==> src/rtl/wb_write_queue_if.sv <==
// Bus bundle for wb_write_queue: write-back handshake, register-file write port
// and the two forwarding lookup ports.
interface wb_write_queue_if #(
    parameter int DEPTH  = 4,
    parameter int DATA_W = 32,
    parameter int ADDR_W = 5
);
    localparam int CNT_W = $clog2(DEPTH) + 1;

    logic              in_valid;
    logic              in_ready;
    logic [ADDR_W-1:0] in_addr;
    logic [DATA_W-1:0] in_data;
    logic              hold;

    logic              regwrite;
    logic [ADDR_W-1:0] writereg;
    logic [DATA_W-1:0] writedata;

    logic [CNT_W-1:0]  count;
    logic              empty;

    logic [ADDR_W-1:0] q1_addr;
    logic [ADDR_W-1:0] q2_addr;
    logic              q1_hit;
    logic              q2_hit;
    logic [DATA_W-1:0] q1_data;
    logic [DATA_W-1:0] q2_data;

    // Pipeline / lookup side
    modport master (
        output in_valid, in_addr, in_data, hold, q1_addr, q2_addr,
        input  in_ready, regwrite, writereg, writedata, count, empty,
        input  q1_hit, q2_hit, q1_data, q2_data
    );

    // Queue side
    modport slave (
        input  in_valid, in_addr, in_data, hold, q1_addr, q2_addr,
        output in_ready, regwrite, writereg, writedata, count, empty,
        output q1_hit, q2_hit, q1_data, q2_data
    );
endinterface

==> src/rtl/wb_write_queue.sv <==
// Write-back queue feeding the register-file write port, one drain per cycle.
// Define WB_FWD_EN to build the youngest-match forwarding lookup on q1/q2.
module wb_write_queue #(
    parameter int DEPTH  = 4,
    parameter int DATA_W = 32,
    parameter int ADDR_W = 5
) (
    input  logic               clk,
    input  logic               rst_n,
    wb_write_queue_if.slave    bus
);
    localparam int PTR_W = $clog2(DEPTH);
    localparam int CNT_W = PTR_W + 1;

    logic [PTR_W-1:0]  wr_ptr_q, wr_ptr_d;
    logic [PTR_W-1:0]  rd_ptr_q, rd_ptr_d;
    logic [CNT_W-1:0]  count_q, count_d;
    logic              regwrite_q, regwrite_d;
    logic [ADDR_W-1:0] writereg_q, writereg_d;
    logic [DATA_W-1:0] writedata_q, writedata_d;

    logic [ADDR_W-1:0] addr_mem [DEPTH];
    logic [DATA_W-1:0] data_mem [DEPTH];

    logic in_ready;
    logic accept;
    logic store;
    logic drain;

    // Full queue refuses input even if it drains this cycle: no bypass path.
    assign in_ready = (count_q != CNT_W'(DEPTH));
    assign accept   = bus.in_valid && in_ready;
    assign store    = accept && (bus.in_addr != '0);
    assign drain    = (count_q != '0) && !bus.hold;

    always_comb begin
        wr_ptr_d    = wr_ptr_q;
        rd_ptr_d    = rd_ptr_q;
        count_d     = count_q;
        regwrite_d  = 1'b0;
        writereg_d  = writereg_q;
        writedata_d = writedata_q;

        if (store) begin
            wr_ptr_d = wr_ptr_q + PTR_W'(1);
        end

        if (drain) begin
            rd_ptr_d    = rd_ptr_q + PTR_W'(1);
            regwrite_d  = 1'b1;
            writereg_d  = addr_mem[rd_ptr_q];
            writedata_d = data_mem[rd_ptr_q];
        end

        case ({store, drain})
            2'b10:   count_d = count_q + CNT_W'(1);
            2'b01:   count_d = count_q - CNT_W'(1);
            default: count_d = count_q;
        endcase
    end

    always_ff @(posedge clk) begin
        if (!rst_n) begin
            wr_ptr_q    <= '0;
            rd_ptr_q    <= '0;
            count_q     <= '0;
            regwrite_q  <= 1'b0;
            writereg_q  <= '0;
            writedata_q <= '0;
        end else begin
            wr_ptr_q    <= wr_ptr_d;
            rd_ptr_q    <= rd_ptr_d;
            count_q     <= count_d;
            regwrite_q  <= regwrite_d;
            writereg_q  <= writereg_d;
            writedata_q <= writedata_d;
        end
    end

    // Entry storage is deliberately left out of reset; validity comes from count.
    always_ff @(posedge clk) begin
        if (rst_n && store) begin
            addr_mem[wr_ptr_q] <= bus.in_addr;
            data_mem[wr_ptr_q] <= bus.in_data;
        end
    end

    assign bus.in_ready  = in_ready;
    assign bus.regwrite  = regwrite_q;
    assign bus.writereg  = writereg_q;
    assign bus.writedata = writedata_q;
    assign bus.count     = count_q;
    assign bus.empty     = (count_q == '0);

`ifdef WB_FWD_EN
    // Scan oldest to youngest so the last match (youngest) wins.
    function automatic logic [DATA_W:0] lookup(input logic [ADDR_W-1:0] a);
        logic [DATA_W:0]  r;
        logic [PTR_W-1:0] idx;
        r = '0;
        for (int k = 0; k < DEPTH; k++) begin
            idx = rd_ptr_q + PTR_W'(k);
            if ((CNT_W'(k) < count_q) && (a != '0) && (addr_mem[idx] == a)) begin
                r = {1'b1, data_mem[idx]};
            end
        end
        return r;
    endfunction

    assign {bus.q1_hit, bus.q1_data} = lookup(bus.q1_addr);
    assign {bus.q2_hit, bus.q2_data} = lookup(bus.q2_addr);
`else
    logic unused_fwd_addr;
    assign unused_fwd_addr = ^{bus.q1_addr, bus.q2_addr};

    assign bus.q1_hit  = 1'b0;
    assign bus.q2_hit  = 1'b0;
    assign bus.q1_data = '0;
    assign bus.q2_data = '0;
`endif

endmodule
==> src/flat_wrapper.sv <==
// flat-port wrapper written by rule: the top's interface ports become plain ports
module wb_write_queue_flat 
#(
    parameter int DEPTH  = 4,
    parameter int DATA_W = 32,
    parameter int ADDR_W = 5
)
  (clk, rst_n, bus_in_valid, bus_in_addr, bus_in_data, bus_hold, bus_q1_addr, bus_q2_addr, bus_in_ready, bus_regwrite, bus_writereg, bus_writedata, bus_count, bus_empty, bus_q1_hit, bus_q2_hit, bus_q1_data, bus_q2_data);
  wb_write_queue_if #(.DEPTH(DEPTH), .DATA_W(DATA_W), .ADDR_W(ADDR_W)) bus_i ();
  input  logic clk;
  input  logic rst_n;
  input wire logic [$bits(bus_i.in_valid)-1:0] bus_in_valid;
  input wire logic [$bits(bus_i.in_addr)-1:0] bus_in_addr;
  input wire logic [$bits(bus_i.in_data)-1:0] bus_in_data;
  input wire logic [$bits(bus_i.hold)-1:0] bus_hold;
  input wire logic [$bits(bus_i.q1_addr)-1:0] bus_q1_addr;
  input wire logic [$bits(bus_i.q2_addr)-1:0] bus_q2_addr;
  output wire logic [$bits(bus_i.in_ready)-1:0] bus_in_ready;
  output wire logic [$bits(bus_i.regwrite)-1:0] bus_regwrite;
  output wire logic [$bits(bus_i.writereg)-1:0] bus_writereg;
  output wire logic [$bits(bus_i.writedata)-1:0] bus_writedata;
  output wire logic [$bits(bus_i.count)-1:0] bus_count;
  output wire logic [$bits(bus_i.empty)-1:0] bus_empty;
  output wire logic [$bits(bus_i.q1_hit)-1:0] bus_q1_hit;
  output wire logic [$bits(bus_i.q2_hit)-1:0] bus_q2_hit;
  output wire logic [$bits(bus_i.q1_data)-1:0] bus_q1_data;
  output wire logic [$bits(bus_i.q2_data)-1:0] bus_q2_data;
  assign bus_i.in_valid = bus_in_valid;
  assign bus_i.in_addr = bus_in_addr;
  assign bus_i.in_data = bus_in_data;
  assign bus_i.hold = bus_hold;
  assign bus_i.q1_addr = bus_q1_addr;
  assign bus_i.q2_addr = bus_q2_addr;
  assign bus_in_ready = bus_i.in_ready;
  assign bus_regwrite = bus_i.regwrite;
  assign bus_writereg = bus_i.writereg;
  assign bus_writedata = bus_i.writedata;
  assign bus_count = bus_i.count;
  assign bus_empty = bus_i.empty;
  assign bus_q1_hit = bus_i.q1_hit;
  assign bus_q2_hit = bus_i.q2_hit;
  assign bus_q1_data = bus_i.q1_data;
  assign bus_q2_data = bus_i.q2_data;
  wb_write_queue #(.DEPTH(DEPTH), .DATA_W(DATA_W), .ADDR_W(ADDR_W)) u_core (.clk(clk), .rst_n(rst_n), .bus(bus_i));
endmodule
==> config.mk <==
export PLATFORM = asap7
export DESIGN_NAME = wb_write_queue_flat
export DESIGN_NICKNAME = d
export VERILOG_FILES = /design/src/rtl/wb_write_queue_if.sv /design/src/rtl/wb_write_queue.sv /design/src/flat_wrapper.sv
export SDC_FILE = /design/constraint.sdc
export NUM_CORES = 1
export LEC_CHECK = 0
export ABC_CLOCK_PERIOD_IN_PS = 420
export BUFFER_PORTS_ARGS = -buffer_cell BUFx2_ASAP7_75t_R
export CAP_MARGIN = 20
export CELL_PAD_IN_SITES_DETAIL_PLACEMENT = 1
export CELL_PAD_IN_SITES_GLOBAL_PLACEMENT = 1
export CORE_MARGIN = 1
export CORE_UTILIZATION = 48
export CORNER = TC
export CTS_CLUSTER_SIZE = 12
export DETAILED_ROUTE_END_ITERATION = 8
export GPL_TIMING_DRIVEN = 0
export PLACE_DENSITY = 0.95
export SYNTH_ARGS = -nofsm -noshare
export SYNTH_HDL_FRONTEND = slang
export SYNTH_SLANG_ARGS = --single-unit
==> constraint.sdc <==
# times in ps, capacitances in fF
create_clock -name clk -period 420 [get_ports clk]
set_input_delay 105 -clock clk [delete_from_list [all_inputs] [get_ports clk]]
set_output_delay 105 -clock clk [all_outputs]
set_load 2 [all_outputs]
==> asap7_excerpts/config.mk <==
# Excerpt of asap7/config.mk
# A value set with ?= is a default, which the design's own settings replace.
export DONT_USE_CELLS          = *x1p*_ASAP7* *xp*_ASAP7*
export DONT_USE_CELLS          += SDF* ICG*
export PLACE_DENSITY ?= 0.60
export MIN_ROUTING_LAYER       ?= M2
export MIN_CLK_ROUTING_LAYER   ?= M4
export MAX_ROUTING_LAYER       ?= M7
==> asap7_excerpts/tech.lef <==
# Excerpt of asap7/lef/asap7_tech_1x_201209.lef
LAYER M1
  TYPE ROUTING ;
  DIRECTION VERTICAL ;
  PITCH 0.036 ;
  WIDTH 0.018 ;
END M1
LAYER M2
  TYPE ROUTING ;
  DIRECTION HORIZONTAL ;
  WIDTH 0.018 ;
  PITCH 0.045 0.036 ;
END M2
LAYER M3
  TYPE ROUTING ;
  DIRECTION VERTICAL ;
  PITCH 0.036 ;
  WIDTH 0.018 ;
END M3
LAYER M4
  TYPE ROUTING ;
  DIRECTION HORIZONTAL ;
  PITCH 0.048 ;
  WIDTH 0.024 ;
END M4
LAYER M5
  TYPE ROUTING ;
  DIRECTION VERTICAL ;
  PITCH 0.048 ;
  WIDTH 0.024 ;
END M5
LAYER M6
  TYPE ROUTING ;
  DIRECTION HORIZONTAL ;
  PITCH 0.064 ;
  WIDTH 0.032 ;
END M6
LAYER M7
  TYPE ROUTING ;
  DIRECTION VERTICAL ;
  PITCH 0.064 ;
  WIDTH 0.032 ;
  TYPE ROUTING ;
  DIRECTION VERTICAL ;
END M7
# Excerpt of asap7/lef/asap7sc7p5t_28_R_1x_220121a.lef
SITE asap7sc7p5t
  CLASS CORE ;
  SIZE 0.054 BY 0.270 ;
END asap7sc7p5t
==> asap7_excerpts/setRC.tcl <==
# Excerpt of asap7/setRC.tcl
# kohm/um and fF/um, for estimates until the routed wires are extracted.
set_layer_rc -layer M2 -resistance 4.62311E-02 -capacitance 1.84542E-01
set_layer_rc -layer M3 -resistance 3.63251E-02 -capacitance 1.53955E-01
set_layer_rc -layer M4 -resistance 2.03083E-02 -capacitance 1.89434E-01
set_layer_rc -layer M5 -resistance 1.93005E-02 -capacitance 1.71593E-01
set_layer_rc -layer M6 -resistance 1.18619E-02 -capacitance 1.76146E-01
set_layer_rc -layer M7 -resistance 1.25311E-02 -capacitance 1.47030E-01
set_wire_rc -signal -resistance 3.23151E-02 -capacitance 1.73323E-01
set_wire_rc -clock -resistance 5.13971E-02 -capacitance 1.44549E-01
==> asap7_excerpts/cells.lib <==
/* Parts of the Liberty data used for synthesis and timing (excerpt, values as in the source).
   Cells: for some kinds of gate, the type with the most instances after synthesis. It also covers
   part of the worst setup path after synthesis. Some of that path's arcs have their delay table,
   with only the index points near the path's slews and loads. Where several tables fit an arc's
   edges, the slowest sets its delay; tables that set no delay on this path are left out. The other
   tables are samples, cut to their first index points. All files have the units and conditions of
   the first. Other cells, attributes and tables are omitted. */
/* asap7/lib/NLDM/asap7sc7p5t_AO_RVT_TT_nldm_211120.lib.gz */
library (asap7sc7p5t_AO_RVT_TT_nldm_211120) {
  delay_model : table_lookup;
  capacitive_load_unit (1,ff);
  leakage_power_unit : "1pW";
  time_unit : "1ps";
  voltage_unit : "1V";
  input_threshold_pct_fall : 50;
  input_threshold_pct_rise : 50;
  nom_temperature : 25;
  nom_voltage : 0.7;
  output_threshold_pct_fall : 50;
  output_threshold_pct_rise : 50;
  slew_lower_threshold_pct_fall : 10;
  slew_lower_threshold_pct_rise : 10;
  slew_upper_threshold_pct_fall : 90;
  slew_upper_threshold_pct_rise : 90;
  operating_conditions (PVT_0P7V_25C) {
    process : 1;
    temperature : 25;
    voltage : 0.7;
  }
  lu_table_template (delay_template_7x7_x1) {
    variable_1 : input_net_transition;
    variable_2 : total_output_net_capacitance;
  }
  cell (AO21x2_ASAP7_75t_R) {
    area : 0.10206;
    pin (Y) {
      direction : output;
      function : "(A1 * A2) + (B)";
      timing () {
        related_pin : "B";
        timing_sense : positive_unate;
        timing_type : combinational;
        when : "(!A1 * A2)";
        cell_rise (delay_template_7x7_x1) {
          index_1 ("10, 20, 40");
          index_2 ("1.44, 2.88, 5.76");
          values ( \
            "17.4474, 20.7418, 26.7015", \
            "20.6927, 23.9607, 29.9539", \
            "25.7721, 29.0122, 35.1681" \
          );
        }
      }
    }
    pin (A1) {
      direction : input;
      capacitance : 0.556339;
      rise_capacitance : 0.556339;
      fall_capacitance : 0.548766;
    }
    pin (A2) {
      direction : input;
      capacitance : 0.5718;
      rise_capacitance : 0.5718;
      fall_capacitance : 0.571398;
    }
    pin (B) {
      direction : input;
      capacitance : 0.572446;
      rise_capacitance : 0.565206;
      fall_capacitance : 0.572446;
    }
  }
}
/* asap7/lib/NLDM/asap7sc7p5t_INVBUF_RVT_TT_nldm_220122.lib.gz */
library (asap7sc7p5t_INVBUF_RVT_TT_nldm_211120) {
  lu_table_template (delay_template_7x7_x1) {
    variable_1 : input_net_transition;
    variable_2 : total_output_net_capacitance;
  }
  cell (BUFx12f_ASAP7_75t_R) {
    area : 0.26244;
    pin (Y) {
      direction : output;
      function : "A";
      timing () {
        related_pin : "A";
        timing_sense : positive_unate;
        timing_type : combinational;
        cell_fall (delay_template_7x7_x1) {
          index_1 ("10, 20");
          index_2 ("5.76, 11.52, 23.04");
          values ( \
            "18.1214, 20.4883, 24.4453", \
            "21.6225, 23.9807, 27.9103" \
          );
        }
      }
    }
    pin (A) {
      direction : input;
      capacitance : 2.34288;
      rise_capacitance : 2.34288;
      fall_capacitance : 2.34141;
    }
  }
  cell (BUFx2_ASAP7_75t_R) {
    area : 0.0729;
    leakage_power () {
      value : 136.426;
    }
    pin (Y) {
      direction : output;
      function : "A";
    }
    pin (A) {
      direction : input;
      capacitance : 0.534279;
      rise_capacitance : 0.534279;
      fall_capacitance : 0.53423;
    }
  }
  cell (INVx1_ASAP7_75t_R) {
    area : 0.04374;
    leakage_power () {
      value : 51.1588;
    }
    pin (Y) {
      direction : output;
      function : "!A";
    }
    pin (A) {
      direction : input;
      capacitance : 0.619928;
      rise_capacitance : 0.619928;
      fall_capacitance : 0.619647;
    }
  }
}
/* asap7/lib/NLDM/asap7sc7p5t_OA_RVT_TT_nldm_211120.lib.gz */
library (asap7sc7p5t_OA_RVT_TT_nldm_211120) {
  lu_table_template (delay_template_7x7_x1) {
    variable_1 : input_net_transition;
    variable_2 : total_output_net_capacitance;
  }
  cell (OA211x2_ASAP7_75t_R) {
    area : 0.11664;
    pin (Y) {
      direction : output;
      function : "(A1 * B * C) + (A2 * B * C)";
      timing () {
        related_pin : "B";
        timing_sense : positive_unate;
        timing_type : combinational;
        when : "(A1 * A2 * C)";
        cell_fall (delay_template_7x7_x1) {
          index_1 ("10, 20");
          index_2 ("1.44, 2.88");
          values ( \
            "36.8354, 40.8781", \
            "40.1358, 44.159" \
          );
        }
      }
    }
    pin (A1) {
      direction : input;
      capacitance : 0.488092;
      rise_capacitance : 0.483123;
      fall_capacitance : 0.488092;
    }
    pin (A2) {
      direction : input;
      capacitance : 0.516908;
      rise_capacitance : 0.516651;
      fall_capacitance : 0.516908;
    }
    pin (B) {
      direction : input;
      capacitance : 0.393812;
      rise_capacitance : 0.393812;
      fall_capacitance : 0.387549;
    }
    pin (C) {
      direction : input;
      capacitance : 0.404454;
      rise_capacitance : 0.404454;
      fall_capacitance : 0.395856;
    }
  }
}
/* asap7/lib/NLDM/asap7sc7p5t_SEQ_RVT_TT_nldm_220123.lib */
library (asap7sc7p5t_SEQ_RVT_TT_nldm_220123) {
  power_lut_template (passive_power_template_7x1) {
    variable_1 : input_transition_time;
  }
  cell (DFFHQNx1_ASAP7_75t_R) {
    area : 0.2916;
    leakage_power () {
      value : 229.737;
    }
    pin (QN) {
      direction : output;
      function : "IQN";
    }
    pin (CLK) {
      direction : input;
      capacitance : 0.474736;
      rise_capacitance : 0.474467;
      fall_capacitance : 0.474736;
      internal_power () {
        when : "(!D * !QN)";
        fall_power (passive_power_template_7x1) {
          index_1 ("5, 10, 20");
          values ( \
            "0.573837, 0.570405, 0.564506" \
          );
        }
      }
    }
    pin (D) {
      direction : input;
      capacitance : 0.558822;
      rise_capacitance : 0.558822;
      fall_capacitance : 0.555706;
    }
    ff (IQN,IQNN) {
      clocked_on : "CLK";
      next_state : "!D";
    }
  }
}
/* asap7/lib/NLDM/asap7sc7p5t_SIMPLE_RVT_TT_nldm_211120.lib.gz */
library (asap7sc7p5t_SIMPLE_RVT_TT_nldm_211120) {
  lu_table_template (delay_template_7x7_x1) {
    variable_1 : input_net_transition;
    variable_2 : total_output_net_capacitance;
  }
  cell (NOR2x1_ASAP7_75t_R) {
    area : 0.08748;
    leakage_power () {
      value : 82.0628;
    }
    pin (Y) {
      direction : output;
      function : "(!A * !B)";
      timing () {
        related_pin : "B";
        timing_sense : negative_unate;
        timing_type : combinational;
        cell_rise (delay_template_7x7_x1) {
          index_1 ("5, 10, 20, 40");
          index_2 ("0.72, 1.44, 2.88");
          values ( \
            "8.21993, 11.1629, 16.8677", \
            "9.71345, 12.7294, 18.3724", \
            "12.2779, 15.8252, 21.623", \
            "15.6756, 20.4139, 27.8606" \
          );
        }
      }
    }
    pin (A) {
      direction : input;
      capacitance : 1.00136;
      rise_capacitance : 0.963743;
      fall_capacitance : 1.00136;
    }
    pin (B) {
      direction : input;
      capacitance : 1.01718;
      rise_capacitance : 1.01718;
      fall_capacitance : 1.01471;
    }
  }
  cell (OR5x1_ASAP7_75t_R) {
    area : 0.11664;
    pin (Y) {
      direction : output;
      function : "(A) + (B) + (C) + (D) + (E)";
      timing () {
        related_pin : "E";
        timing_sense : positive_unate;
        timing_type : combinational;
        cell_fall (delay_template_7x7_x1) {
          index_1 ("5, 10");
          index_2 ("0.72, 1.44");
          values ( \
            "45.4282, 49.9858", \
            "46.5301, 51.051" \
          );
        }
      }
    }
    pin (A) {
      direction : input;
      capacitance : 0.516661;
      rise_capacitance : 0.516661;
      fall_capacitance : 0.515297;
    }
    pin (B) {
      direction : input;
      capacitance : 0.469667;
      rise_capacitance : 0.458156;
      fall_capacitance : 0.469667;
    }
    pin (C) {
      direction : input;
      capacitance : 0.468006;
      rise_capacitance : 0.456165;
      fall_capacitance : 0.468006;
    }
    pin (D) {
      direction : input;
      capacitance : 0.468636;
      rise_capacitance : 0.457041;
      fall_capacitance : 0.468636;
    }
    pin (E) {
      direction : input;
      capacitance : 0.505944;
      rise_capacitance : 0.493509;
      fall_capacitance : 0.505944;
    }
  }
}
* After elaboration in Yosys (flattened, before gate mapping)
Memory sizes are Yosys's and may differ from the RTL's. A register that Yosys moved wholly into a read port is not among the register bits.
Cells that the tools add are included.
** Storage, ports and cells
- Memory bits (read-only) :: 0
- RAM bits :: 148
- Output and inout port bits :: 109
- Memories kept :: 2
- Word-level logic and storage cells :: 28
- Register bits :: 8
- Bits of input ports :: 51
- Latch bits :: 0
** Memory list
- u_core.data_mem :: words 4, width 32, read ports 1, clocked after memory_dff 1, wr ports 1, RTL line wb_write_queue.sv:23 : logic [DATA_W-1:0] data_mem [DEPTH];
- u_core.addr_mem :: words 4, width 5, read ports 1, clocked after memory_dff 1, wr ports 1, RTL line wb_write_queue.sv:22 : logic [ADDR_W-1:0] addr_mem [DEPTH];
** Cells by class
- Bitwise logic cells :: 0
- Divide/modulo/power cells :: 0
- Multiplexer cells :: 4
- Shift operators :: 0
- Order comparisons :: 0
- Multipliers :: 0
- Eq/ne operators :: 3
- Reductions and logical operators :: 11
- Add/sub/neg operators :: 4
** Operators with widths (number)
- one-hot mux 3 bit (2 select lines) :: 1
- nonzero test 5 bit :: 1
- adder 2 x 1 -> 2 bit (second input constant) :: 2
- logical AND 1 bit :: 4
- adder 3 x 1 -> 3 bit (second input constant) :: 1
- logical NOT 1 bit :: 3
- logical NOT 3 bit :: 1
- two-way mux 1 bit :: 3
- != test 3 bit (second input constant) :: 1
- nonzero test 3 bit :: 1
- subtractor 3 x 1 -> 3 bit (second input constant) :: 1
- == test 2 x 1 -> 1 bit (second input constant) :: 1
- == test 2 bit (second input constant) :: 1
- nonzero test 2 bit :: 1

* Longest topological paths before layout
- Depth in word-level cells :: 6
- Gate-level depth with buffers :: 8

* Least setup slack after synthesis
No wires, ideal clock.
- Path kind :: input port to flip-flop
- Start point :: input bus_in_addr[4]
- End point :: memory u_core.data_mem[0][2]
- Data arrival time :: 304.1 ps
- Stages :: 8
- Path buffers :: 3
- Slack :: 98.4 ps
- Required time :: 402.5 ps
- Cells stage by stage :: OR5x1 OA211x2 BUFx6f AND4x2 BUFx12f BUFx12f NOR2x1 AO21x2
** Between the ends
- Word-level cells in the longest chain between the ends :: 5
** RTL lines
- from (decl) :: RTL line flat_wrapper.sv:13 : input wire logic [$bits(bus_i.in_addr)-1:0] bus_in_addr;
- nonzero test 5 bit :: RTL line wb_write_queue.sv:33 : assign store = accept && (bus.in_addr != '0);
- logical AND 1 bit :: RTL line wb_write_queue.sv:33
- logical AND 1 bit :: RTL line wb_write_queue.sv:82 : if (rst_n && store) begin
- two-way mux 1 bit :: RTL line wb_write_queue.sv:82
- two-way mux 1 bit (implied by the code) :: RTL line wb_write_queue.sv:84 : data_mem[wr_ptr_q] <= bus.in_data;
- to (decl) :: RTL line wb_write_queue.sv:23
No other way between the ends.

* Worst setup path after layout
- Start point :: register u_core.count_q[1], in the netlist u_core.bus.count[1]
- End point :: output bus_empty
** Between the ends
- Word-level cells in the longest chain between the ends :: 1
** RTL lines
- from (decl) :: RTL line wb_write_queue.sv:17 : logic [CNT_W-1:0] count_q, count_d;
- from (signal assigned) :: RTL line wb_write_queue.sv:73 : count_q <= count_d;
- logical NOT 3 bit :: RTL line wb_write_queue.sv:93 : assign bus.empty = (count_q == '0);
- to (decl) :: RTL line flat_wrapper.sv:23 : output wire logic [$bits(bus_i.empty)-1:0] bus_empty;
No other way between the ends.

* The excerpt's cells in the synthesized netlist
** Cells by type
- DFFHQNx1 :: number 193, area 56.279 um^2
- NOR2x1 :: number 149, area 13.035 um^2
- INVx1 :: number 119, area 5.205 um^2
- BUFx2 :: number 107, area 7.800 um^2
- AO21x2 :: number 90, area 9.185 um^2
- OA211x2 :: number 77, area 8.981 um^2
- BUFx12f :: number 12, area 3.149 um^2
- OR5x1 :: number 1, area 0.117 um^2
- types not in the excerpt (16) :: number 275, area 25.777 um^2
- all cells :: number 1023, area 129.529 um^2

* Cell delays on the worst setup path before layout
No wires, ideal clock.
** Start of the path
- Path kind :: input port to flip-flop
- Input arrival :: 105.0 ps
** Arc by arc
- OR5x1 :: timing arc E -> Y, edge in and out fall -> fall, input transition 0.0 ps, fanout 1, load 0.39 fF, cell delay 42.2 ps, output arrival 147.2 ps
- OA211x2 :: timing arc B -> Y, edge in and out fall -> fall, input transition 13.7 ps, fanout 2, load 1.76 fF, cell delay 38.9 ps, output arrival 186.1 ps
- BUFx6f :: timing arc A -> Y, edge in and out fall -> fall, input transition 16.7 ps, fanout 10, load 7.21 fF, cell delay 23.3 ps, output arrival 209.4 ps
- AND4x2 :: timing arc D -> Y, edge in and out fall -> fall, input transition 13.0 ps, fanout 2, load 2.97 fF, cell delay 24.5 ps, output arrival 233.9 ps
- BUFx12f :: timing arc A -> Y, edge in and out fall -> fall, input transition 14.5 ps, fanout 10, load 14.69 fF, cell delay 23.1 ps, output arrival 257.0 ps
- BUFx12f :: timing arc A -> Y, edge in and out fall -> fall, input transition 14.3 ps, fanout 10, load 10.15 fF, cell delay 21.4 ps, output arrival 278.4 ps
- NOR2x1 :: timing arc B -> Y, edge in and out fall -> rise, input transition 11.4 ps, fanout 1, load 0.57 fF, cell delay 9.4 ps, output arrival 287.8 ps
- AO21x2 :: timing arc B -> Y, edge in and out rise -> rise, input transition 12.6 ps, fanout 1, load 0.56 fF, cell delay 16.3 ps, output arrival 304.1 ps
** End of the path
- Data arrival time :: 304.1 ps
- Required time :: 402.5 ps
- Slack :: 98.4 ps

==> metrics.yaml <==
viasPerCell: 7.00
drt-pass1-iter-count: 4
pwr-share-comb: 0.310
hp-start: "bus_in_data[17]"
max-slew-margin-rel: 0.765
gp_congestion: 0.572
drc: 0
yosys.area.top_type: "DFFHQNx1"
cts_hold_buf: 0
drive_above_1_share: 0.394
nNetsFinal: 1241
crit_top_cell: "BUFx2"
start_util: 0.489
diodes: 0
hold_violations: 0
portBuffers: 83
overflow: 0
first_global_vias: 8916
path_class: "flip-flop to output port"
synth_top_area_share: 0.434
dieArea_sq_um: 340
syn_inst: 1023
synth.distinct_cells: 24
vias: 9262
start_kind: "flip-flop"
grt_first_pass_wirelength_microns: 4710
final-seq-area_sq_um: 56.3
worst_path_max_delay_cell: "DFFHQNx1"
grt_setup_unrepaired: "false"
nFillCells: 1933
multi_input_area_sq_um: 54.8
ys_seq_elements: 193
die_w_microns: 18.4
clk_path_buf_depth: 2
cp_data_arrival_time_ps: 226
wl_per_cell_microns: 2.36
status: "complete, no violations"
critPathMaxFanout: 4
hold_path_end: "u_core.data_mem[3][17]"
tns_ps: 0
p_int_mw: 1.50
slew_viol_final: 0
clkTransAtPathRegs_ps: 19
drt_iter0_markers: 164
seq_power_share: 0.460
grt.total_usage: 0.110
clk_latency_ps: 87
vdd_drop_max_mv: 4.55
rr_startpoint: "u_core.bus.count[1]"
power_density_nw_per_um2: 14300
htreeDepth: 4
p_sw_uw: 624
most-common-layout-cells: "DFFHQNx1 (193), BUFx2 (191), NOR2x1 (149)"
critical_path_required_ps: 315
syn_avg_cell_area_sq_um: 0.127
final_util: 0.559
ant_nets: 0
p_sw_frac: 0.294
fp.dieH_microns: 18.4
fin_skew_ps: 5.30
syn_area_sq_um: 130
ff2ff_setup_slack_ps: 127
setup_viol: 0
grt_max_degree: 17
cts_resized: 0
ys_seq_area_frac: 0.434
clockRootBuffer: "BUFx4"
synth_area_leaders: "DFFHQNx1 (43%), NOR2x1 (10%), AO21x2 (7.1%), OA211x2 (6.9%), BUFx2 (6.0%)"
pwr-share-clk: 0.229
worstHoldPathCells: 2
layout_commonest_cell: "DFFHQNx1"
dpl.hpwl_microns: 2130
area_delta_synth_final_pct: 14.4
rows: 60
r2r-end: "u_core.data_mem[0][28]"
finalCritPeriodShare: 0.788
cts_tree: "done"
wl_microns: 3120
core-area_sq_um: 265
cap_violations: 0
yosysWarnings: 1
cts.sinks: 193
tightest_slew_ps: 75.1
period_needed_ps: 331
endpoint_kind: "output port"
max_stage_delay_ps: 65
power_leakage_nw: 138
hp-class: "primary input to flip-flop"
cts_buffers: 17
boundaryPins: 160
rr_worst_depth: 8
postCtsSetupBuffers: 0
fmax_ghz: 3.02
crit_chain: "AND3x1, BUFx2, BUFx2"
-- area by class of cell --
type	count	area share
well taps	120	0.0236
clock buffers	25	0.0364
clock inverters	7	0.00571
plain buffers	138	0.0893
flip-flops and latches	193	0.380
inverters	119	0.0351
repair buffers	83	0.0408
multi-input cells	572	0.370
tie cells	66	0.0195
-- power by group through the flow --
stage | Combinational, mW | Sequential [mW] | Clock (mW)
CTS | 0.656 | 0.976 | 0.485
detailed placement | 0.647 | 0.994 | 0
finish | 0.658 | 0.975 | 0.486
global placement | 0.635 | 0.990 | 0
floorplan | 0.550 | 0.981 | 0
global route | 0.689 | 0.984 | 0.500
-- flip-flops by register name, indices dropped and copies added, names as in the netlist --
signal	count
u_core.addr_mem	20
u_core.bus.count	3
u_core.bus.regwrite	1
u_core.bus.writedata	32
u_core.bus.writereg	5
u_core.data_mem	128
u_core.rd_ptr_q	2
u_core.wr_ptr_q	2
-- critical path: cells and delay by family, from the launching register on --
| family | cells | cell delay [ps] |
|---|---|---|
| DFF | 1 | 65 |
| buffers and inverters | 2 | 45 |
| and+or+nand+nor | 1 | 30 |
-- synth_stat cells --
cell type	instances
AO21x1	77
OA21x2	39
BUFx12f	12
OR5x1	1
DFFHQNx1	193
OR3x1	20
NAND2x1	77
AO21x2	90
BUFx2	107
XNOR2x2	4
AND2x2	6
AND3x1	22
NAND3x1	2
BUFx6f	10
BUFx3	8
OR2x2	2
AND4x1	2
TIELOx1	1
AND4x2	3
BUFx4f	1
OA211x2	77
AOI21x1	1
INVx1	119
NOR2x1	149
-- through the flow --
stage	power, mW	cell area, sq um	hold WS, ps	setup slack [ps]	std cells
finish	2.12	148	42.4	88.8	1323
global route	2.17	148	36.7	79.2	1323
CTS	2.12	148	42.2	87.8	1323
detailed placement	1.64	142	71.4	49.2	1291
global placement	1.62	142	71.1	52.2	1291
floorplan	1.53	132	69.2	98.4	1088
-- how the worst max path moves through the flow --
stage	endpoint	start
after floorplan	u_core.data_mem[0][2]	bus_in_addr[4]
final	bus_empty	u_core.bus.count[1]
after CTS	bus_empty	u_core.bus.count[1]
after global placement	u_core.data_mem[0][29]	bus_in_addr[4]
after global routing	bus_empty	u_core.bus.count[1]
after detailed placement	u_core.data_mem[0][27]	bus_in_addr[4]
-- logic make-up (layout without fill, tap and decap cells) --
family	count (synthesis)	count (layout)	synth area share
xor+xnor	4	4	0.00495
other cells	1	66	0.000338
simple gates	284	284	0.194
buf+inv	257	372	0.142
compound gates	284	284	0.224
flops	193	193	0.434
-- layer usage --
metal / track usage / wire length, microns / up-vias
M1: - / - / 3508
M2: 0.248 / 1160 / 5039
M3: 0.232 / 1530 / 594
M4: 0.0278 / 328 / 121
M5: 0.0282 / 102 / 0
M6: 0 / 0 / 0
M7: 0 / 0 / -
(Power assumes the default switching activity.)
